This design was run with a modified .lib file in place of the original IHP SG13G2 PDK's. Gate delays, capacitances and power were changed (see the excerpt below), so these are not the results of the original IHP SG13G2. The PDK's .lef, .gds and wire RC files are unchanged.

<file path="src/rtl/bsg_runtime_timer_if.sv">
// rtl/bsg_runtime_timer_if.sv - snooped request handshake bundle observed by the runtime timer
interface bsg_runtime_timer_if #(
  parameter int data_width_p = 128
);
  logic                    v;
  logic                    ready;
  logic [data_width_p-1:0] data;

  // The timer only observes traffic; whoever owns the real link drives every field.
  modport master (output v, output ready, output data);
  modport slave  (input  v, input  ready, input  data);
endinterface

</file>
<file path="src/rtl/bsg_runtime_timer.sv">
// rtl/bsg_runtime_timer.sv - tag-triggered start/stop runtime counter with delayed tag-done; define BSG_RUNTIME_TIMER_SATURATE_EN to saturate instead of wrap
module bsg_runtime_timer #(
  parameter int                     data_width_p    = 128,
  parameter int                     tag_offset_p    = 82,
  parameter int                     tag_width_p     = 12,
  parameter logic [tag_width_p-1:0] tag_value_p     = 12'hAED,
  parameter int                     counter_width_p = 64,
  parameter int                     reset_depth_p   = 3
) (
  input  logic                       clk_i,
  input  logic                       reset_i,
  bsg_runtime_timer_if.slave         pkt,
  input  logic                       tag_done_i,
  output logic                       tag_done_r_o,
  output logic                       running_o,
  output logic [counter_width_p-1:0] count_o
);

  typedef enum logic {
    idle_s = 1'b0,
    run_s  = 1'b1
  } state_e;

  localparam logic [counter_width_p-1:0] one_lp = {{(counter_width_p-1){1'b0}}, 1'b1};

  state_e                     state_r;
  state_e                     state_n;
  logic                       is_timer;
  logic                       clear;
  logic                       up;
  logic [counter_width_p-1:0] count_r;
  logic [counter_width_p-1:0] count_base;
  logic [counter_width_p-1:0] count_n;
  logic [reset_depth_p-1:0]   done_r;

  // The same tag both starts and stops the timer; the status register decides which.
  assign is_timer = pkt.v & pkt.ready
                  & (pkt.data[tag_offset_p +: tag_width_p] == tag_value_p);

  always_ff @(posedge clk_i) begin
    if (reset_i) begin
      state_r <= idle_s;
    end else begin
      state_r <= state_n;
    end
  end

  always_comb begin
    state_n = state_r;
    case (state_r)
      idle_s:  if (is_timer) state_n = run_s;
      run_s:   if (is_timer) state_n = idle_s;
      default: state_n = idle_s;
    endcase
  end

  assign running_o = (state_r == run_s);
  assign clear     = ~running_o & is_timer;
  assign up        = running_o;

  // Clear is applied before increment so a simultaneous clear/up lands on 1.
  always_comb begin
    count_base = clear ? '0 : count_r;
    count_n    = count_base;
    if (up) begin
`ifdef BSG_RUNTIME_TIMER_SATURATE_EN
      if (count_base != '1) begin
        count_n = count_base + one_lp;
      end
`else
      count_n = count_base + one_lp;
`endif
    end
  end

  always_ff @(posedge clk_i) begin
    if (reset_i) begin
      count_r <= '0;
    end else begin
      count_r <= count_n;
    end
  end

  assign count_o = count_r;

  always_ff @(posedge clk_i) begin
    if (reset_i) begin
      done_r <= '0;
    end else begin
      done_r[0] <= tag_done_i;
      for (int i = 1; i < reset_depth_p; i++) begin
        done_r[i] <= done_r[i-1];
      end
    end
  end

  assign tag_done_r_o = done_r[reset_depth_p-1];

endmodule

</file>
<file path="src/flat_wrapper.sv">
// flat-port wrapper written by rule: the top's interface ports become plain ports
module bsg_runtime_timer_flat 
#(
  parameter int                     data_width_p    = 128,
  parameter int                     tag_offset_p    = 82,
  parameter int                     tag_width_p     = 12,
  parameter logic [tag_width_p-1:0] tag_value_p     = 12'hAED,
  parameter int                     counter_width_p = 64,
  parameter int                     reset_depth_p   = 3
)
  (clk_i, reset_i, tag_done_i, tag_done_r_o, running_o, count_o, pkt_v, pkt_ready, pkt_data);
  bsg_runtime_timer_if #(.data_width_p(data_width_p)) pkt_i ();
  input  logic clk_i;
  input  logic reset_i;
  input  logic tag_done_i;
  output logic tag_done_r_o;
  output logic running_o;
  output logic [counter_width_p-1:0] count_o;
  input wire logic [$bits(pkt_i.v)-1:0] pkt_v;
  input wire logic [$bits(pkt_i.ready)-1:0] pkt_ready;
  input wire logic [$bits(pkt_i.data)-1:0] pkt_data;
  assign pkt_i.v = pkt_v;
  assign pkt_i.ready = pkt_ready;
  assign pkt_i.data = pkt_data;
  bsg_runtime_timer #(.data_width_p(data_width_p), .tag_offset_p(tag_offset_p), .tag_width_p(tag_width_p), .tag_value_p(tag_value_p), .counter_width_p(counter_width_p), .reset_depth_p(reset_depth_p)) u_core (.clk_i(clk_i), .reset_i(reset_i), .pkt(pkt_i), .tag_done_i(tag_done_i), .tag_done_r_o(tag_done_r_o), .running_o(running_o), .count_o(count_o));
endmodule
</file>
<file path="config.mk">
export PLATFORM = ihp-sg13g2
export DESIGN_NAME = bsg_runtime_timer_flat
export DESIGN_NICKNAME = d
export VERILOG_FILES = /design/src/rtl/bsg_runtime_timer_if.sv /design/src/rtl/bsg_runtime_timer.sv /design/src/flat_wrapper.sv
export SDC_FILE = /design/constraint.sdc
export NUM_CORES = 1
export LEC_CHECK = 0
export BUFFER_PORTS_ARGS = -buffer_cell sg13g2_buf_2
export CAP_MARGIN = 20
export CORE_MARGIN = 25
export CORE_UTILIZATION = 42
export DETAILED_ROUTE_END_ITERATION = 10
export LIB_FILES = /design/modified/sg13g2_stdcell_typ_1p20V_25C.lib
export PLACE_DENSITY = 0.85
export SLEW_MARGIN = 40
export SYNTH_ARGS = -nofsm -noshare
export SYNTH_HDL_FRONTEND = slang
export SYNTH_SLANG_ARGS = --single-unit
export TNS_END_PERCENT = 1
</file>
<file path="constraint.sdc">
create_clock -name clk_i -period 4.22 [get_ports clk_i]
set_input_delay 0.844 -clock clk_i [delete_from_list [all_inputs] [get_ports clk_i]]
set_output_delay 0.844 -clock clk_i [all_outputs]
set_load 0.05 [all_outputs]
</file>
<file path="ihp-sg13g2_excerpts/config.mk">
# From ihp-sg13g2/config.mk (excerpt)
# A value set with ?= is a default, which the design's own settings replace.
export DONT_USE_CELLS += \
sg13g2_lgcp_1 \
sg13g2_sighold \
sg13g2_slgcp_1 \
sg13g2_dfrbp_2
export IO_PLACER_V ?= Metal2
export IO_PLACER_H ?= Metal3
export MIN_ROUTING_LAYER    ?= Metal2
export MAX_ROUTING_LAYER    ?= Metal5
</file>
<file path="ihp-sg13g2_excerpts/tech.lef">
# From ihp-sg13g2/lef/sg13g2_tech.lef (excerpt)
LAYER Metal2
  TYPE ROUTING ;
  DIRECTION VERTICAL ;
  PITCH 0.48 ;
  WIDTH 0.20 ;
END Metal2
LAYER Metal3
  TYPE ROUTING ;
  DIRECTION HORIZONTAL ;
  PITCH 0.42 ;
  WIDTH 0.20 ;
END Metal3
LAYER Metal4
  TYPE ROUTING ;
  DIRECTION VERTICAL ;
  PITCH 0.48 ;
  WIDTH 0.20 ;
END Metal4
LAYER Metal5
  TYPE ROUTING ;
  DIRECTION HORIZONTAL ;
  PITCH 0.42 ;
  WIDTH 0.20 ;
END Metal5
# From ihp-sg13g2/lef/sg13g2_stdcell.lef (excerpt)
SITE CoreSite
  CLASS CORE ;
  SIZE 0.48 BY 3.78 ;
END CoreSite
</file>
<file path="ihp-sg13g2_excerpts/setRC.tcl">
# From ihp-sg13g2/setRC.tcl (excerpt)
# kohm/um and pF/um, for estimates until the routed wires are extracted.
set_layer_rc -layer Metal2 -resistance 2.53519E-03 -capacitance 1.69121E-04
set_layer_rc -layer Metal3 -resistance 1.54329E-03 -capacitance 1.82832E-04
set_layer_rc -layer Metal4 -resistance 6.31424E-04 -capacitance 1.66454E-04
set_layer_rc -layer Metal5 -resistance 6.84051E-04 -capacitance 8.57431E-05
set_wire_rc -signal -resistance 2.07259E-03 -capacitance 1.73072E-04
set_wire_rc -clock -resistance 2.48603E-03 -capacitance 1.44812E-04
</file>
<file path="ihp-sg13g2_excerpts/modified/cells.lib">
/* Modified .lib (not the original IHP SG13G2 values) */
/* An excerpt, not the whole library; the values are the modified ones that the flow read. It holds,
   for a selection of cell families, the type with the most instances after synthesis of the first
   run. It also covers part of the worst setup path after synthesis of the first run. Delay tables
   are given for some arcs of that path, cut to the rows and columns near its slews and loads. The
   other tables are samples, cut to their first index points. Other cells, attributes and tables are
   omitted. */
/* /design/modified/sg13g2_stdcell_typ_1p20V_25C.lib (modified) */
library (sg13g2_stdcell_typ_1p20V_25C) {
  delay_model : table_lookup;
  capacitive_load_unit (1,pf);
  leakage_power_unit : "1pW";
  time_unit : "1ns";
  voltage_unit : "1V";
  input_threshold_pct_fall : 50;
  input_threshold_pct_rise : 50;
  nom_voltage : 1.2;
  output_threshold_pct_fall : 50;
  output_threshold_pct_rise : 50;
  slew_lower_threshold_pct_fall : 20;
  slew_lower_threshold_pct_rise : 20;
  slew_upper_threshold_pct_fall : 80;
  slew_upper_threshold_pct_rise : 80;
  power_lut_template (POWER_7x7ds1) {
    variable_1 : input_transition_time;
    variable_2 : total_output_net_capacitance;
  }
  lu_table_template (TIMING_DELAY_7x7ds1) {
    variable_1 : input_net_transition;
    variable_2 : total_output_net_capacitance;
  }
  power_lut_template (passive_POWER_7x1ds1) {
    variable_1 : input_transition_time;
  }
  cell (sg13g2_a21oi_1) {
    area : 9.072;
    cell_leakage_power : 98.4502;
    pin (Y) {
      direction : "output";
      function : "!((A1*A2)+B1)";
      timing () {
        related_pin : "A1";
        timing_sense : negative_unate;
        timing_type : combinational;
        cell_rise (TIMING_DELAY_7x7ds1) {
          index_1 ("0.0186, 0.0966");
          index_2 ("0.001, 0.0234");
          values ( \
            "0.0417501, 0.159046", \
            "0.0646565, 0.187934" \
          );
        }
      }
    }
    pin (A1) {
      direction : "input";
      capacitance : 0.00265225;
      rise_capacitance : 0.00262761;
      fall_capacitance : 0.00267689;
    }
    pin (A2) {
      direction : "input";
      capacitance : 0.00268355;
      rise_capacitance : 0.00272432;
      fall_capacitance : 0.00264278;
    }
    pin (B1) {
      direction : "input";
      capacitance : 0.0025329;
      rise_capacitance : 0.00259494;
      fall_capacitance : 0.00247086;
    }
  }
  cell (sg13g2_and2_1) {
    area : 9.072;
    cell_leakage_power : 72.9333;
    pin (X) {
      direction : "output";
      function : "(A*B)";
      timing () {
        related_pin : "A";
        timing_sense : positive_unate;
        timing_type : combinational;
        cell_rise (TIMING_DELAY_7x7ds1) {
          index_1 ("0.0186, 0.0966, 0.174");
          index_2 ("0.001, 0.0234");
          values ( \
            "0.0901646, 0.183712", \
            "0.133943, 0.228813", \
            "0.162671, 0.258665" \
          );
        }
      }
    }
    pin (A) {
      direction : "input";
      capacitance : 0.00320363;
      rise_capacitance : 0.00320591;
      fall_capacitance : 0.00320133;
    }
    pin (B) {
      direction : "input";
      capacitance : 0.00319551;
      rise_capacitance : 0.00326277;
      fall_capacitance : 0.00312825;
    }
  }
  cell (sg13g2_buf_1) {
    area : 7.2576;
    cell_leakage_power : 48.5395;
    pin (X) {
      direction : "output";
      function : "A";
      timing () {
        related_pin : "A";
        timing_sense : positive_unate;
        timing_type : combinational;
        cell_rise (TIMING_DELAY_7x7ds1) {
          index_1 ("0.0186, 0.0966, 0.174");
          index_2 ("0.001, 0.0234, 0.039");
          values ( \
            "0.0581501, 0.134919, 0.185902", \
            "0.0970799, 0.174597, 0.225664", \
            "0.121432, 0.199811, 0.250781" \
          );
        }
      }
    }
    pin (A) {
      direction : "input";
      capacitance : 0.00239919;
      rise_capacitance : 0.00243029;
      fall_capacitance : 0.00236809;
    }
  }
  cell (sg13g2_dfrbpq_1) {
    area : 48.9888;
    cell_leakage_power : 408.413;
    pin (Q) {
      direction : "output";
      function : "IQ";
      timing () {
        related_pin : "CLK";
        timing_sense : non_unate;
        timing_type : rising_edge;
        cell_rise (TIMING_DELAY_7x7ds1) {
          index_1 ("0.0186, 0.0966");
          index_2 ("0.001, 0.0234, 0.039");
          values ( \
            "0.159438, 0.225987, 0.270169", \
            "0.197761, 0.264896, 0.309197" \
          );
        }
      }
    }
    pin (CLK) {
      direction : "input";
      capacitance : 0.00296356;
      rise_capacitance : 0.0031772;
      fall_capacitance : 0.0027143;
      internal_power () {
        rise_power (passive_POWER_7x1ds1) {
          index_1 ("0.0186, 0.0966, 0.174");
          values ( \
            "0.0082851, 0.00799537, 0.00801517" \
          );
        }
      }
    }
    pin (D) {
      direction : "input";
      capacitance : 0.00151899;
      rise_capacitance : 0.0015082;
      fall_capacitance : 0.0015298;
    }
    pin (RESET_B) {
      direction : "input";
      capacitance : 0.00544273;
      rise_capacitance : 0.00545335;
      fall_capacitance : 0.00543387;
    }
    ff (IQ,IQN) {
      clear : "RESET_B'";
      clocked_on : "CLK";
      next_state : "D";
    }
  }
  cell (sg13g2_inv_1) {
    area : 5.4432;
    cell_leakage_power : 33.3917;
    pin (Y) {
      direction : "output";
      function : "!(A)";
      timing () {
        related_pin : "A";
        timing_sense : negative_unate;
        timing_type : combinational;
        cell_rise (TIMING_DELAY_7x7ds1) {
          index_1 ("0.0186, 0.0966");
          index_2 ("0.001, 0.0234");
          values ( \
            "0.0232381, 0.0959335", \
            "0.0450117, 0.143938" \
          );
        }
      }
    }
    pin (A) {
      direction : "input";
      capacitance : 0.0025807;
      rise_capacitance : 0.00262728;
      fall_capacitance : 0.00253414;
    }
  }
  cell (sg13g2_mux2_1) {
    area : 18.144;
    cell_leakage_power : 179.827;
    pin (X) {
      direction : "output";
      function : "(!S*A0)+(S*A1)";
      timing () {
        related_pin : "A0";
        timing_sense : positive_unate;
        timing_type : combinational;
        cell_rise (TIMING_DELAY_7x7ds1) {
          index_1 ("0.0186, 0.0966");
          index_2 ("0.001, 0.0234, 0.039");
          values ( \
            "0.119754, 0.2268, 0.294086", \
            "0.173586, 0.281136, 0.348568" \
          );
        }
      }
    }
    pin (A0) {
      direction : "input";
      capacitance : 0.00261372;
      rise_capacitance : 0.00265363;
      fall_capacitance : 0.0025738;
    }
    pin (A1) {
      direction : "input";
      capacitance : 0.00271153;
      rise_capacitance : 0.00275129;
      fall_capacitance : 0.00267178;
    }
    pin (S) {
      direction : "input";
      capacitance : 0.00474729;
      rise_capacitance : 0.00479079;
      fall_capacitance : 0.00470379;
    }
  }
  cell (sg13g2_nand2_1) {
    area : 7.2576;
    pin (Y) {
      direction : "output";
      function : "!(A*B)";
      timing () {
        related_pin : "A";
        timing_sense : negative_unate;
        timing_type : combinational;
        cell_fall (TIMING_DELAY_7x7ds1) {
          index_1 ("0.174, 0.3294, 0.6408");
          index_2 ("0.001, 0.0234, 0.039");
          values ( \
            "0.07235, 0.221318, 0.297209", \
            "0.0916674, 0.282871, 0.371901", \
            "0.119062, 0.373698, 0.487295" \
          );
        }
      }
    }
    pin (A) {
      direction : "input";
      capacitance : 0.00274163;
      rise_capacitance : 0.00278126;
      fall_capacitance : 0.00270201;
    }
    pin (B) {
      direction : "input";
      capacitance : 0.00282921;
      rise_capacitance : 0.00294123;
      fall_capacitance : 0.00271719;
    }
  }
  cell (sg13g2_nand2b_1) {
    area : 9.072;
    pin (Y) {
      direction : "output";
      function : "!(!A_N*B)";
      timing () {
        related_pin : "B";
        timing_sense : negative_unate;
        timing_type : combinational;
        cell_rise (TIMING_DELAY_7x7ds1) {
          index_1 ("0.174, 0.3294, 0.6408");
          index_2 ("0.001, 0.0234");
          values ( \
            "0.0727905, 0.185327", \
            "0.0931225, 0.245078", \
            "0.118202, 0.332285" \
          );
        }
      }
    }
    pin (A_N) {
      direction : "input";
      capacitance : 0.00213007;
      rise_capacitance : 0.00215849;
      fall_capacitance : 0.00210165;
    }
    pin (B) {
      direction : "input";
      capacitance : 0.0028741;
      rise_capacitance : 0.00298652;
      fall_capacitance : 0.00276169;
    }
  }
  cell (sg13g2_nand3_1) {
    area : 9.072;
    cell_leakage_power : 81.0819;
    pin (Y) {
      direction : "output";
      function : "!(A*B*C)";
    }
    pin (A) {
      direction : "input";
      capacitance : 0.00273578;
      rise_capacitance : 0.00276995;
      fall_capacitance : 0.00270161;
    }
    pin (B) {
      direction : "input";
      capacitance : 0.00285902;
      rise_capacitance : 0.00295916;
      fall_capacitance : 0.00275887;
    }
    pin (C) {
      direction : "input";
      capacitance : 0.00283021;
      rise_capacitance : 0.00294524;
      fall_capacitance : 0.00271519;
    }
  }
  cell (sg13g2_nand4_1) {
    area : 10.8864;
    pin (Y) {
      direction : "output";
      function : "!(A*B*C*D)";
      timing () {
        related_pin : "D";
        timing_sense : negative_unate;
        timing_type : combinational;
        cell_fall (TIMING_DELAY_7x7ds1) {
          index_1 ("0.0186, 0.0966, 0.174");
          index_2 ("0.001, 0.0234");
          values ( \
            "0.0912519, 0.286979", \
            "0.119673, 0.318984", \
            "0.13915, 0.34478" \
          );
        }
      }
    }
    pin (A) {
      direction : "input";
      capacitance : 0.00272748;
      rise_capacitance : 0.00275735;
      fall_capacitance : 0.0026976;
    }
    pin (B) {
      direction : "input";
      capacitance : 0.00285982;
      rise_capacitance : 0.00295163;
      fall_capacitance : 0.00276801;
    }
    pin (C) {
      direction : "input";
      capacitance : 0.00287762;
      rise_capacitance : 0.0029815;
      fall_capacitance : 0.00277373;
    }
    pin (D) {
      direction : "input";
      capacitance : 0.00284937;
      rise_capacitance : 0.00296521;
      fall_capacitance : 0.00273355;
    }
  }
  cell (sg13g2_nor2_1) {
    area : 7.2576;
    cell_leakage_power : 61.3634;
    pin (Y) {
      direction : "output";
      function : "!(A+B)";
      timing () {
        related_pin : "A";
        timing_sense : negative_unate;
        timing_type : combinational;
        cell_fall (TIMING_DELAY_7x7ds1) {
          index_1 ("0.0186, 0.0966, 0.174");
          index_2 ("0.001, 0.0234");
          values ( \
            "0.0329426, 0.100424", \
            "0.0673821, 0.161454", \
            "0.0871319, 0.207825" \
          );
        }
      }
      internal_power () {
        related_pin : "B";
        rise_power (POWER_7x7ds1) {
          index_1 ("0.0186, 0.0966");
          index_2 ("0.001, 0.0234, 0.039");
          values ( \
            "0.00210409, 0.00249764, 0.0025", \
            "0.00202551, 0.00225905, 0.0022925" \
          );
        }
      }
    }
    pin (A) {
      direction : "input";
      capacitance : 0.00285824;
      rise_capacitance : 0.00283145;
      fall_capacitance : 0.00288503;
    }
    pin (B) {
      direction : "input";
      capacitance : 0.00274392;
      rise_capacitance : 0.0028132;
      fall_capacitance : 0.00267462;
    }
  }
  cell (sg13g2_nor4_2) {
    area : 21.7728;
    pin (Y) {
      direction : "output";
      function : "!(A+B+C+D)";
      timing () {
        related_pin : "C";
        timing_sense : negative_unate;
        timing_type : combinational;
        cell_rise (TIMING_DELAY_7x7ds1) {
          index_1 ("0.0186, 0.0966, 0.174");
          index_2 ("0.001, 0.0468");
          values ( \
            "0.119851, 0.480123", \
            "0.150866, 0.514344", \
            "0.171715, 0.546161" \
          );
        }
      }
    }
    pin (A) {
      direction : "input";
      capacitance : 0.00541335;
      rise_capacitance : 0.00535081;
      fall_capacitance : 0.00547588;
    }
    pin (B) {
      direction : "input";
      capacitance : 0.00537413;
      rise_capacitance : 0.00535782;
      fall_capacitance : 0.00539043;
    }
    pin (C) {
      direction : "input";
      capacitance : 0.00533174;
      rise_capacitance : 0.00535814;
      fall_capacitance : 0.00530533;
    }
    pin (D) {
      direction : "input";
      capacitance : 0.00520193;
      rise_capacitance : 0.00537556;
      fall_capacitance : 0.0050283;
    }
  }
  cell (sg13g2_o21ai_1) {
    area : 9.072;
    cell_leakage_power : 54.4552;
    pin (Y) {
      direction : "output";
      function : "!((A1+A2)*B1)";
      timing () {
        related_pin : "A1";
        timing_sense : negative_unate;
        timing_type : combinational;
        cell_rise (TIMING_DELAY_7x7ds1) {
          index_1 ("0.0186, 0.0966, 0.174");
          index_2 ("0.001, 0.0234, 0.039");
          values ( \
            "0.0909044, 0.304133, 0.450138", \
            "0.129674, 0.348204, 0.494594", \
            "0.154882, 0.38592, 0.532847" \
          );
        }
      }
    }
    pin (A1) {
      direction : "input";
      capacitance : 0.00296696;
      rise_capacitance : 0.00304848;
      fall_capacitance : 0.00288545;
    }
    pin (A2) {
      direction : "input";
      capacitance : 0.00293973;
      rise_capacitance : 0.00310424;
      fall_capacitance : 0.00277522;
    }
    pin (B1) {
      direction : "input";
      capacitance : 0.00282447;
      rise_capacitance : 0.00290367;
      fall_capacitance : 0.00274528;
    }
  }
  cell (sg13g2_or3_1) {
    area : 12.7008;
    cell_leakage_power : 58.523;
    pin (X) {
      direction : "output";
      function : "(A+B+C)";
      timing () {
        related_pin : "A";
        timing_sense : positive_unate;
        timing_type : combinational;
        cell_rise (TIMING_DELAY_7x7ds1) {
          index_1 ("0.0186, 0.0966");
          index_2 ("0.001, 0.0234");
          values ( \
            "0.0716576, 0.146739", \
            "0.117041, 0.192559" \
          );
        }
      }
    }
    pin (A) {
      direction : "input";
      capacitance : 0.00290554;
      rise_capacitance : 0.00291739;
      fall_capacitance : 0.0028937;
    }
    pin (B) {
      direction : "input";
      capacitance : 0.00283095;
      rise_capacitance : 0.00287211;
      fall_capacitance : 0.00278979;
    }
    pin (C) {
      direction : "input";
      capacitance : 0.00269145;
      rise_capacitance : 0.00279932;
      fall_capacitance : 0.00258359;
    }
  }
  cell (sg13g2_tiehi) {
    area : 7.2576;
    cell_leakage_power : 42.3883;
    pin (L_HI) {
      direction : "output";
      function : "1";
    }
  }
  cell (sg13g2_xor2_1) {
    area : 14.5152;
    cell_leakage_power : 81.3195;
    pin (X) {
      direction : "output";
      function : "(A^B)";
      timing () {
        related_pin : "A";
        timing_sense : non_unate;
        timing_type : combinational;
        cell_rise (TIMING_DELAY_7x7ds1) {
          index_1 ("0.0186, 0.0966");
          index_2 ("0.001, 0.0234, 0.039");
          values ( \
            "0.0786931, 0.255494, 0.376584", \
            "0.117035, 0.299848, 0.421332" \
          );
        }
      }
      internal_power () {
        related_pin : "B";
        rise_power (POWER_7x7ds1) {
          index_1 ("0.0186, 0.0966, 0.174");
          index_2 ("0.001, 0.0234, 0.039");
          values ( \
            "0.00771841, 0.00726362, 0.0070285", \
            "0.00696148, 0.00690118, 0.00674927", \
            "0.00679242, 0.00681542, 0.00670393" \
          );
        }
      }
    }
    pin (A) {
      direction : "input";
      capacitance : 0.00666451;
      rise_capacitance : 0.00674383;
      fall_capacitance : 0.00658518;
    }
    pin (B) {
      direction : "input";
      capacitance : 0.00595731;
      rise_capacitance : 0.00605145;
      fall_capacitance : 0.00586316;
    }
  }
}
</file>
The following results are with the modified .lib, not the original.
# [Use of the excerpt's cells after synthesis of the first run]
[synth_cells_by_type] cell_type="dfrbpq_1" count=68 area_um2=3331.2
[synth_cells_by_type] cell_type="nor2_1" count=52 area_um2=377.4
[synth_cells_by_type] cell_type="nand3_1" count=29 area_um2=263.1
[synth_cells_by_type] cell_type="nand2_1" count=27 area_um2=196.0
[synth_cells_by_type] cell_type="nand4_1" count=24 area_um2=261.3
[synth_cells_by_type] cell_type="a21oi_1" count=23 area_um2=208.7
[synth_cells_by_type] cell_type="xor2_1" count=21 area_um2=304.8
[synth_cells_by_type] cell_type="and2_1" count=14 area_um2=127.0
[synth_cells_by_type] cell_type="buf_1" count=12 area_um2=87.1
[synth_cells_by_type] cell_type="inv_1" count=12 area_um2=65.3
[synth_cells_by_type] cell_type="o21ai_1" count=11 area_um2=99.8
[synth_cells_by_type] cell_type="or3_1" count=7 area_um2=88.9
[synth_cells_by_type] cell_type="nand2b_1" count=5 area_um2=45.4
[synth_cells_by_type] cell_type="nor4_2" count=4 area_um2=87.1
[synth_cells_by_type] cell_type="mux2_1" count=4 area_um2=72.6
[synth_cells_by_type] cell_type="tiehi" count=1 area_um2=7.3
[synth_cells_by_type] cell_type="other types (14)" count=69 area_um2=870.9
[synth_cells_by_type] cell_type="all cells" count=383 area_um2=6493.7

# [Slew, load and delay along the worst setup path after synthesis of the first run]
# Ideal clock, no wire load.
[synth_launch] path_type="input-to-reg" port_arrival_ns=0.8440
[synth_arcs] cell_type="nand4_1" arc="D -> Y" edge_in_out="rise -> fall" input_slew_ns=0.0000 fanout=1 load_pF=0.0053 arc_delay_ns=0.1219
[synth_arcs] cell_type="nor4_2" arc="C -> Y" edge_in_out="fall -> rise" input_slew_ns=0.1045 fanout=10 load_pF=0.0260 arc_delay_ns=0.3523
[synth_arcs] cell_type="nand2_1" arc="A -> Y" edge_in_out="rise -> fall" input_slew_ns=0.3655 fanout=8 load_pF=0.0218 arc_delay_ns=0.2788
[synth_arcs] cell_type="nand2b_1" arc="B -> Y" edge_in_out="fall -> rise" input_slew_ns=0.2165 fanout=1 load_pF=0.0024 arc_delay_ns=0.0862
[synth_arcs] cell_type="buf_1" arc="A -> X" edge_in_out="rise -> rise" input_slew_ns=0.0662 fanout=6 load_pF=0.0150 arc_delay_ns=0.1300
[synth_arcs] cell_type="buf_1" arc="A -> X" edge_in_out="rise -> rise" input_slew_ns=0.0832 fanout=10 load_pF=0.0283 arc_delay_ns=0.1839
[synth_arcs] cell_type="nor2_1" arc="A -> Y" edge_in_out="rise -> fall" input_slew_ns=0.1448 fanout=1 load_pF=0.0015 arc_delay_ns=0.0823
[synth_capture] arrival_time_ns=2.0794 required_ns=4.0884 setup_slack_ns=2.0090

The following results are with the modified .lib, not the original.
==> metrics.csv, run 1 <==
stage,metric,value,unit
global_routing,gr-usage-all-layers,6.32,%
worst_setup_path,required,4.50,ns
worst_setup_path,worst_setup_path_start_kind,input port,
drt,ant_nets,0,
yosys,synth_seq_cells,68,
drt,firstDrtPassIters,4,
yosys,synth_top_area_share,51.3,%
global_routing,grt_max_degree,17,
power,ir_drop,0.00184,V
worst_setup_path,cp.arrival,2.98,ns
die,start_util,43.4,%
yosys,synth.distinct_cells,30,
cts,cts_hold_buf,0,
cells_and_area,fin_area,8230,um^2
yosys,synth_seq_area_share,51.3,%
run_status,violations,fanout limit,
drt,via_count,3148,
yosys,syn_inst,383,
die,core_area,15000,um^2
yosys,yosysTopAreaCell,dfrbpq_1,
cts,clk_pin_slew,0.04,ns
sta,slew_viol_final,0,
worst_setup_path,crit_type,in -> reg,
yosys,synth_flop_cell,dfrbpq_1,
cells_and_area,area_growth,26.8,%
die,dieArea,30400,um^2
cts,cts.sinks,68,
global_routing,grt_pass1_wl,21900,um
cts,htreeDepth,4,
worst_setup_path,worstPathCellList,buf_2 > nand4_1 > nor3_1 > nand2_1 > nand2b_1 > buf_1 > buf_2 > buf_1 > nor2_1,
worst_setup_path,path_delay_family,simple AND/OR/NAND/NOR gates,
power,power_density,139,nW/um^2
place,place_hpwl,11300,um
sta,drv_fanout,1,
cts,cts_setup_buffers,0,
drt,wl_metal3,5870,um
yosys,syn_area,6490,um^2
die,ioPinCount,199,
cells_and_area,finalNetCount,685,
run_status,status,"complete, but fails checks",
run,cap_violations,0,
place,io_buffer_count,82,
worst_setup_path,critPathSlowestCell,nor3_1,
power,p_leak,325,nW
place,globalplace.congestion,0.582,
worst_setup_path,cp_max_fo,8,
drt,routed_wl,14100,um
sta,fin_worst_skew,0.00492,ns
yosys,yosysMostFrequentCell,dfrbpq_1,
drt,via_per_inst,5.60,
worst_setup_path,critPathCaptureType,flip-flop,
global_routing,overflow,0,
sta,layout_setup_ws,1.52,ns
die,n_tap_cell,0,
global_routing,grt_pass1_vias,3135,
place,place_ws,1.09,ns
cts,cts.repair.resized,0,
drt,routed-wl-metal4,352,um
sta,setup_viol,0,
cells_and_area,drive_above_1_share,21.4,%
cts,cts_buffers,17,
yosys,yosys-top-cells-count,"dfrbpq_1, nor2_1, nand3_1, nand2_1, nand4_1",
worst_setup_path,crit_buf_inv,4,
yosys,synth.area.top_cells,"dfrbpq_1, nor2_1, xor2_1",
cells_and_area,num_antenna_cells,0,
sta,hold_viol_final,0,
worst_hold_path,min_path_type,reg -> reg,
yosys,synth.avg_cell_area,17.0,um^2
sta,tightestPinTransition,0.478,ns
global_routing,grt_antenna_before_repair,0,
drt,drt-wirelength-per-cell,25.1,um
die,die_y,174,um
sta,relSlewSlack,80.9,%
die,chipWidth,174,um
sta,max_freq,0.370,GHz
sta,fin_crit,2.70,ns
cts,cts_root_buf,buf_4,
drt,drc,0,
drt,wl_metal2,7900,um
cts,clockBufferDepth,2,
power,finalPower,0.00114,W
worst_setup_path,crit_path_max_incr_delay,0.46,ns
die,row_count,32,
sta,final.setup.tns,0,ns
yosys,synth_warnings,1,
place,dpl-instance-area,7730,um^2
sta,post-route-period-util,64.0,%
sta,rsz0062_at_grt,false,
cts,cts_tree,done,
drt,drtIter0Drc,179,
cts,clk_latency,0.41,ns
==> layer usage <==
| metal | global-route usage (%) | part of all wire (%) |
|---|---|---|
| Metal4 | 0.0145 | 2.5 |
| Metal2 | 16.9 | 56 |
| Metal3 | 9.22 | 42 |
| Metal5 | 0 | 0 |
==> where the power goes <==
group	internal, W	total [W]	switching (W)
Combinational	0.00000545	0.0000224	0.0000169
Clock	0.000274	0.000470	0.000196
Sequential	0.000653	0.000653	0.000000106
Total	0.000932	0.00114	0.000213
==> worst paths after layout <==
kind	from	to	slack, ns	cells past startpoint
setup / recovery	pkt_data[85]	u_core.count_o[4]	1.52	9
hold / removal	u_core.done_r[1]	u_core.done_r[2]	0.29	1
setup reg to reg	u_core.running_o	u_core.count_o[53]	1.86	7
hold reg to reg	u_core.done_r[1]	u_core.done_r[2]	0.29	1
==> kinds of logic after synthesis <==
group	Yosys count	share of synthesized area [%]
xor+xnor	41	9.16
compound gates	42	6.31
mux	4	1.12
other cells	1	0.112
flops	68	51.3
simple gates	202	29.5
buf+inv	25	2.49
==> worst register-to-register path, stage by stage, from the launching register on <==
cell and delay [ns]:
dfrbpq_1 0.28, and3_2 0.32, and3_1 0.28, nand3_1 0.32, nor4_2 0.49, buf_1 0.30
nand3_1 0.16, a21oi_1 0.09
==> final cells by class <==
class	count	area, um^2
Fill cell	846	6750
Timing Repair Buffer	96	847
Inverter	12	65.3
Clock buffer	29	501
Multi-Input combinational cell	289	2990
Tie cell	68	494
Sequential cell	68	3330
==> sequential cells by signal (all words and copies together), names as in the netlist <==
name and count:
u_core.count_o 64, u_core.done_r 3, u_core.running_o 1
==> layout by cell type, fill, tap and decap left out, types with 20 or more instances in the layout <==
cell type and instances:
nand4_1 24, nand3_1 29, dfrbpq_1 68, tiehi 68, nand2_1 27, a21oi_1 23, buf_2 95, xnor2_1 20
nor2_1 52, xor2_1 21
==> through the flow <==
| stage | util [%] | cells | hold slack [ns] |
|---|---|---|---|
| floorplan | - | 450 | 0.271 |
| global route | 55.0 | 562 | 0.298 |
| detailed placement | 51.6 | 533 | 0.274 |
| finish | 55.0 | 562 | 0.286 |
| global placement | 51.6 | 533 | 0.274 |
| CTS | 55.0 | 562 | 0.288 |
No activity file was read; power rests on OpenSTA's default activity.
==> run 2, diff against run 1 <==
- PLACE_DENSITY: 0.85 -> 0.87
- clock period: 4.22 -> 2.2 ns (I/O delays scaled with it)
The following results are with the modified .lib, not the original.
==> run 2 against run 1 <==
The run still ends with fanout limit unresolved. Clock power rose by 92%. Die area did not move. Wire length fell by 1.5%. Non-clock buffer count increased by 20. First-iteration DRC count grew 11%. Cell count is 3.6% higher. Critical path depth fell by 2. Clock-buffer cell count unchanged. Sequential power rose by 91%. Global-route usage up 0.073 points. Clock skew increased by 0.0016 ns. Critical endpoint is now u_core.count_o[52]. Largest cell class unchanged.
==> metrics.csv, run 2 (synthesis results as in run 1) <==
stage,metric,value,unit,change
power,switching_share,18.7,%,was 18.6%
worst_setup_path,cp.arrival,2.26,ns,was 2.98 ns
power,switchingPower,0.000412,W,was 0.000213 W
place,place_hpwl,11200,um,was 11300 um
global_routing,grt_pass1_vias,3275,,was 3135
worst_hold_path,min_path_type,in -> reg,,was reg -> reg
cts,cts.sinks,68,,unchanged
sta,drv_fanout,1,,unchanged
cells_and_area,multi_input_area,2990,um^2,unchanged
cts,clk_latency,0.42,ns,was 0.41 ns
power,ir_drop,0.00734,V,was 0.00184 V
place,globalplace.congestion,0.568,,was 0.582
cts,clockBufferDepth,2,,unchanged
worst_setup_path,path_delay_family,simple AND/OR/NAND/NOR gates,,unchanged
die,start_util,43.4,%,unchanged
cts,clk_pin_slew,0.04,ns,about the same
power,p_leak,316,nW,was 325 nW
power,p_int,0.00179,W,was 0.000932 W
power,p_clk_share,41.0,%,about the same
cells_and_area,regArea,3330,um^2,unchanged
cells_and_area,final_common_cell,buf_2,,unchanged
run_status,violations,fanout limit,,unchanged
die,dieArea,30400,um^2,unchanged
worst_setup_path,crit_buf_inv,1,,was 4
drt,firstDrtPassIters,4,,unchanged
cts,cts.repair.resized,0,,unchanged
cells_and_area,area_growth,29.9,%,was 26.8%
worst_hold_path,hp-start,tag_done_i,,was u_core.done_r[1]
cts,cts_hold_buf,0,,unchanged
worst_setup_path,critPathCaptureType,flip-flop,,unchanged
worst_hold_path,hold_depth,2,,was 1
run_status,status,"complete, but fails checks",,unchanged
cts,cts_setup_buffers,0,,unchanged
sta,post-route-period-util,89.6,%,
place,dpl-instance-area,7920,um^2,was 7730 um^2
sta,tightestPinTransition,0.419,ns,was 0.478 ns
global_routing,grt_pass1_wl,22200,um,was 21900 um
drt,drc,0,,unchanged
sta,relSlewSlack,83.3,%,was 80.9%
drt,routed_wl,13900,um,was 14100 um
sta,setup_viol,0,,unchanged
cells_and_area,drive_above_1_share,21.6,%,was 21.4%
cells_and_area,layout_common_cells,"buf_2, dfrbpq_1, tiehi",,unchanged
sta,fin_crit,1.97,ns,
die,chipWidth,174,um,unchanged
worst_setup_path,worst_setup_path_start_kind,flip-flop,,was input port
drt,drt-wirelength-per-cell,23.9,um,was 25.1 um
die,n_tap_cell,0,,unchanged
worst_setup_path,worstPathCellList,and2_1 > and4_2 > and3_1 > nand4_1 > buf_4 > nor3_1 > mux2_1,,was buf_2 > nand4_1 > nor3_1 > nand2_1 > nand2b_1 > buf_1 > buf_2 > buf_1 > nor2_1
drt,ant_nets,0,,unchanged
drt,via_per_inst,5.38,,was 5.60
die,row_count,32,,unchanged
drt,drtIter0Drc,199,,was 179
worst_setup_path,reg2regPathDepth,7,,unchanged
worst_hold_path,hold_end,u_core.done_r[0],,was u_core.done_r[2]
cts,cts_root_buf,buf_4,,unchanged
cts,htreeDepth,4,,unchanged
power,finalPower,0.00220,W,was 0.00114 W
cts,cts_tree,done,,unchanged
run,cap_violations,0,,unchanged
sta,slew_viol_final,0,,unchanged
worst_setup_path,cp_max_fo,6,,was 8
global_routing,grt_antenna_before_repair,0,,unchanged
die,ioPinCount,199,,unchanged
place,io_buffer_count,82,,unchanged
power,p_seq_share,56.8,%,was 57.0%
worst_setup_path,crit_type,reg -> reg,,was in -> reg
drt,wl_metal3,5830,um,was 5870 um
worst_setup_path,r2r-end,u_core.count_o[52],,was u_core.count_o[53]
sta,fin_worst_skew,0.00649,ns,was 0.00492 ns
cells_and_area,fin_area,8430,um^2,was 8230 um^2
worst_setup_path,crit_path_max_incr_delay,0.36,ns,was 0.46 ns
sta,rsz0062_at_grt,false,,unchanged
drt,wl_metal2,7860,um,was 7900 um
drt,via_count,3134,,was 3148
cts,cts_buffers,17,,unchanged
worst_setup_path,critPathSlowestCell,and4_2,,was nor3_1
sta,max_freq,0.507,GHz,
worst_setup_path,r2r-start,u_core.count_o[2],,was u_core.running_o
global_routing,gr-usage-all-layers,6.40,%,was 6.32%
power,power_density,261,nW/um^2,was 139 nW/um^2
sta,hold_viol_final,0,,unchanged
global_routing,overflow,0,,unchanged
cells_and_area,final.fill_count,846,,unchanged
die,die_y,174,um,unchanged
global_routing,grt_max_degree,17,,unchanged
cells_and_area,num_antenna_cells,0,,unchanged
sta,final.setup.tns,0,ns,unchanged
worst_setup_path,r2r_slack,0.23,ns,was 1.86 ns
worst_setup_path,required,2.49,ns,was 4.50 ns
cells_and_area,finalNetCount,705,,was 685
die,core_area,15000,um^2,unchanged
drt,routed-wl-metal4,216,um,was 352 um
power,pwr-share-comb,2.1,%,was 2.0%
cells_and_area,largest_reg_flops,64,,unchanged
run 2: cell type report:
class                      count  share of cell area, %
inverter                      12                  0.775
multi-input combinational    289                   35.5
tie                           68                   5.85
sequential                    68                   39.5
clock buffer                  29                   5.94
timing repair buffer         116                   12.4
run 2: how the worst max path moves through the flow:
stage | slack (ns) | depth (start not counted) | end | startpoint
after floorplan | 0.09 | 6 | u_core.count_o[52] | u_core.running_o
after global placement | 0.21 | 10 | u_core.count_o[48] | pkt_data[84]
after detailed placement | 0.13 | 10 | u_core.count_o[48] | pkt_data[84]
after CTS | 0.12 | 7 | u_core.count_o[57] | u_core.count_o[10]
after global routing | 0.05 | 6 | u_core.count_o[25] | u_core.count_o[10]
final | 0.23 | 7 | u_core.count_o[52] | u_core.count_o[2]
run 2: stage by stage:
stage | setup WS (ns) | instances | hold WS [ns] | util [%]
6_report | 0.229 | 582 | 0.204 | 56.3
5_1_grt | 0.0474 | 582 | 0.164 | 56.3
4_1_cts | 0.121 | 580 | 0.188 | 56.2
3_5_place_dp | 0.134 | 551 | 0.276 | 52.8
3_3_place_gp | 0.211 | 551 | 0.276 | 52.8
2_1_floorplan | 0.0933 | 450 | 0.271 | -
run 2: metal layers:
layer | global-route usage (%) | part of all wire, % | up-vias
Metal5 | 0 | 0 | -
Metal4 | 0.0290 | 1.6 | 0
Metal3 | 9.49 | 42 | 42
Metal2 | 16.9 | 57 | 1387
Metal1 | - | - | 1705
run 2: power groups by stage:
| stage | clock network (W) | registers (W) | logic (W) |
|---|---|---|---|
| 6_report | 0.000904 | 0.00125 | 0.0000473 |
| 5_1_grt | 0.000983 | 0.00125 | 0.0000536 |
| 4_1_cts | 0.000924 | 0.00125 | 0.0000449 |
| 3_5_place_dp | 0 | 0.00127 | 0.0000448 |
| 3_3_place_gp | 0 | 0.00127 | 0.0000436 |
| 2_1_floorplan | 0 | 0.00127 | 0.0000249 |
==> run 3, diff against run 2 <==
- CELL_PAD_IN_SITES_DETAIL_PLACEMENT: default -> 1
- CELL_PAD_IN_SITES_GLOBAL_PLACEMENT: default -> 2
- CORE_UTILIZATION: 42 -> 26
- PLACE_DENSITY: 0.87 -> 0.89
The following results are with the modified .lib, not the original.
==> run 3 against run 2 <==
The flow still finishes with violations (fanout limit). Via count rose by 2.5%. Clock skew grew 0.00060 ns. Die area increased by 42%. Combinational power decreased by 4.7%. Worst hold slack improved by 0.055 ns. Critical path depth unchanged. Critical path type unchanged. Largest power group is now the clock network. Highest routed layer unchanged.
==> metrics.csv, run 3 (synthesis results as in run 1) <==
stage,metric,value,unit,change
sta,layout_setup_ws,0.199,ns,was 0.229 ns
worst_setup_path,critPathCaptureType,flip-flop,,unchanged
cells_and_area,multi_input_area,3000,um^2,was 2990 um^2
sta,post-route-period-util,90.9,%,was 89.6%
drt,firstDrtPassIters,4,,unchanged
drt,ant_nets,0,,unchanged
power,switching_share,18.6,%,was 18.7%
power,power_density,312,nW/um^2,was 261 nW/um^2
drt,routed-wl-metal4,141,um,was 216 um
drt,wl_metal3,6950,um,was 5830 um
drt,drc,0,,unchanged
sta,setup_viol,0,,unchanged
worst_setup_path,crit_type,reg -> reg,,unchanged
run_status,status,"complete, but fails checks",,unchanged
cts,clockBufferDepth,2,,unchanged
sta,fin_worst_skew,0.00709,ns,was 0.00649 ns
cells_and_area,fin_area,8770,um^2,was 8430 um^2
worst_hold_path,min_path_type,in -> reg,,unchanged
sta,relSlewSlack,82.1,%,was 83.3%
cells_and_area,num_antenna_cells,0,,unchanged
place,globalplace.congestion,0.527,,was 0.568
worst_setup_path,crit_buf_inv,1,,unchanged
sta,slew_viol_final,0,,unchanged
global_routing,overflow,0,,unchanged
worst_setup_path,required,2.44,ns,was 2.49 ns
die,dieArea,43300,um^2,was 30400 um^2
drt,wl_metal2,8540,um,was 7860 um
sta,fin_crit,2.00,ns,was 1.97 ns
sta,hold_viol_final,0,,unchanged
power,ir_drop,0.00874,V,was 0.00734 V
power,p_clk_share,52.5,%,was 41.0%
drt,via_count,3211,,was 3134
drt,drtIter0Drc,136,,was 199
cells_and_area,drive_above_1_share,21.2,%,was 21.6%
worst_setup_path,crit_path_frequent_cell,nand4_1,,
cells_and_area,regArea,3330,um^2,unchanged
die,n_tap_cell,0,,unchanged
worst_setup_path,critPathSlowestCell,nor4_2,,was and4_2
worst_setup_path,r2r-start,u_core.count_o[23],,was u_core.count_o[2]
worst_setup_path,cp.arrival,2.24,ns,was 2.26 ns
worst_setup_path,path_depth,7,,unchanged
sta,final.setup.tns,0,ns,unchanged
power,finalPower,0.00273,W,was 0.00220 W
worst_setup_path,r2r_slack,0.20,ns,was 0.23 ns
cts,htreeDepth,4,,unchanged
global_routing,gr-usage-all-layers,5.00,%,was 6.40%
worst_setup_path,worst_setup_path_start_kind,flip-flop,,unchanged
cts,cts_tree,done,,unchanged
cells_and_area,final_common_cell,buf_2,,unchanged
drt,highest_layer,Metal4,,unchanged
sta,drv_fanout,1,,unchanged
place,place_ws,0.138,ns,was 0.134 ns
power,p_leak,694,nW,was 316 nW
die,chipWidth,208,um,was 174 um
global_routing,grt_antenna_before_repair,0,,unchanged
place,place_hpwl,12700,um,was 11200 um
die,die_y,208,um,was 174 um
sta,max_freq,0.500,GHz,was 0.507 GHz
drt,routed_wl,15600,um,was 13900 um
worst_setup_path,startpoint,u_core.count_o[23],,was u_core.count_o[2]
worst_setup_path,r2r-end,u_core.count_o[58],,was u_core.count_o[52]
cells_and_area,area_growth,35.1,%,was 29.9%
worst_setup_path,crit_end,u_core.count_o[58],,was u_core.count_o[52]
sta,rsz0062_at_grt,false,,unchanged
worst_setup_path,cp_max_fo,6,,unchanged
die,row_count,41,,was 32
die,core_area,24400,um^2,was 15000 um^2
power,pwr-share-comb,1.7,%,was 2.1%
cells_and_area,layout_common_cells,"buf_2, dfrbpq_1, tiehi",,unchanged
drt,via_per_inst,5.48,,was 5.38
run,cap_violations,0,,unchanged
cells_and_area,final.fill_count,1759,,was 846
cts,cts_hold_buf,0,,unchanged
global_routing,grt_pass1_wl,24100,um,was 22200 um
sta,tightestPinTransition,0.448,ns,was 0.419 ns
run_status,violations,fanout limit,,unchanged
place,dpl-instance-area,7910,um^2,was 7920 um^2
cts,clk_latency,0.37,ns,was 0.42 ns
die,ioPinCount,199,,unchanged
sta,whs,0.259,ns,was 0.204 ns
worst_setup_path,path_delay_family,simple AND/OR/NAND/NOR gates,,unchanged
cts,cts.sinks,68,,unchanged
place,io_buffer_count,82,,unchanged
power,switchingPower,0.000508,W,was 0.000412 W
global_routing,grt_pass1_vias,3497,,was 3275
worst_setup_path,crit_path_max_incr_delay,0.35,ns,was 0.36 ns
cells_and_area,largest_reg_flops,64,,unchanged
cts,cts_root_buf,buf_8,,was buf_4
worst_setup_path,reg2regPathDepth,7,,unchanged
cts,cts_buffers,17,,unchanged
drt,drt-wirelength-per-cell,26.7,um,was 23.9 um
die,start_util,26.6,%,was 43.4%
cts,clk_pin_slew,0.03,ns,was 0.04 ns
power,p_int,0.00223,W,was 0.00179 W
power,p_seq_share,45.9,%,was 56.8%
worst_setup_path,worstPathCellList,and4_1 > nand4_1 > a21o_1 > nor4_2 > buf_1 > nand4_1 > a21oi_1,,was and2_1 > and4_2 > and3_1 > nand4_1 > buf_4 > nor3_1 > mux2_1
global_routing,grt_max_degree,17,,unchanged
cts,cts_setup_buffers,0,,unchanged
cells_and_area,finalNetCount,709,,was 705
run 3: final cells by class:
| class | count | area share (%) |
|---|---|---|
| clock buffer | 29 | 9.78 |
| inverter | 12 | 0.744 |
| multi-input combinational | 289 | 34.2 |
| sequential | 68 | 38.0 |
| tie | 68 | 5.62 |
| timing repair buffer | 120 | 11.7 |
run 3: what timing repair did:
item,CTS,global route
setup endpoints to repair,0,7
hold endpoints to repair,0,0
gates resized for setup,0,1
run 3: worst register-to-register path, stage delays in order, from the launching register on:
cell and delay [ns]:
dfrbpq_1 0.24, and4_1 0.31, nand4_1 0.28, a21o_1 0.22, nor4_2 0.35, buf_1 0.25, nand4_1 0.16, a21oi_1 0.09
run 3: worst min path at each step:
stage                     start               end  slack [ns]  cells past startpoint
2_1_floorplan  u_core.done_r[0]  u_core.done_r[1]        0.27                      1
3_3_place_gp   u_core.done_r[0]  u_core.done_r[1]        0.27                      1
3_5_place_dp   u_core.done_r[1]  u_core.done_r[2]        0.28                      1
4_1_cts              tag_done_i  u_core.done_r[0]        0.23                      2
5_1_grt              tag_done_i  u_core.done_r[0]        0.23                      2
6_report             tag_done_i  u_core.done_r[0]        0.26                      2
run 3: stage by stage:
stage	instances	util, %
after floorplan	450	-
after global placement	557	32.4
after detailed placement	557	32.4
after CTS	586	35.9
after global routing	586	36.0
final	586	36.0
run 3: power groups by stage:
stage / Combinational [W] / Clock, W / Sequential [W]
after floorplan: 0.0000249 / 0 / 0.00127
after CTS: 0.0000436 / 0.00147 / 0.00125
final: 0.0000451 / 0.00143 / 0.00125
after detailed placement: 0.0000434 / 0 / 0.00127
after global routing: 0.0000517 / 0.00152 / 0.00125
after global placement: 0.0000422 / 0 / 0.00127
run 3: routing by layer:
metal	vias to the layer above	global-route usage, %
Metal4	0	0
Metal5	-	0
Metal3	33	8.07
Metal2	1461	12.4
Metal1	1717	-
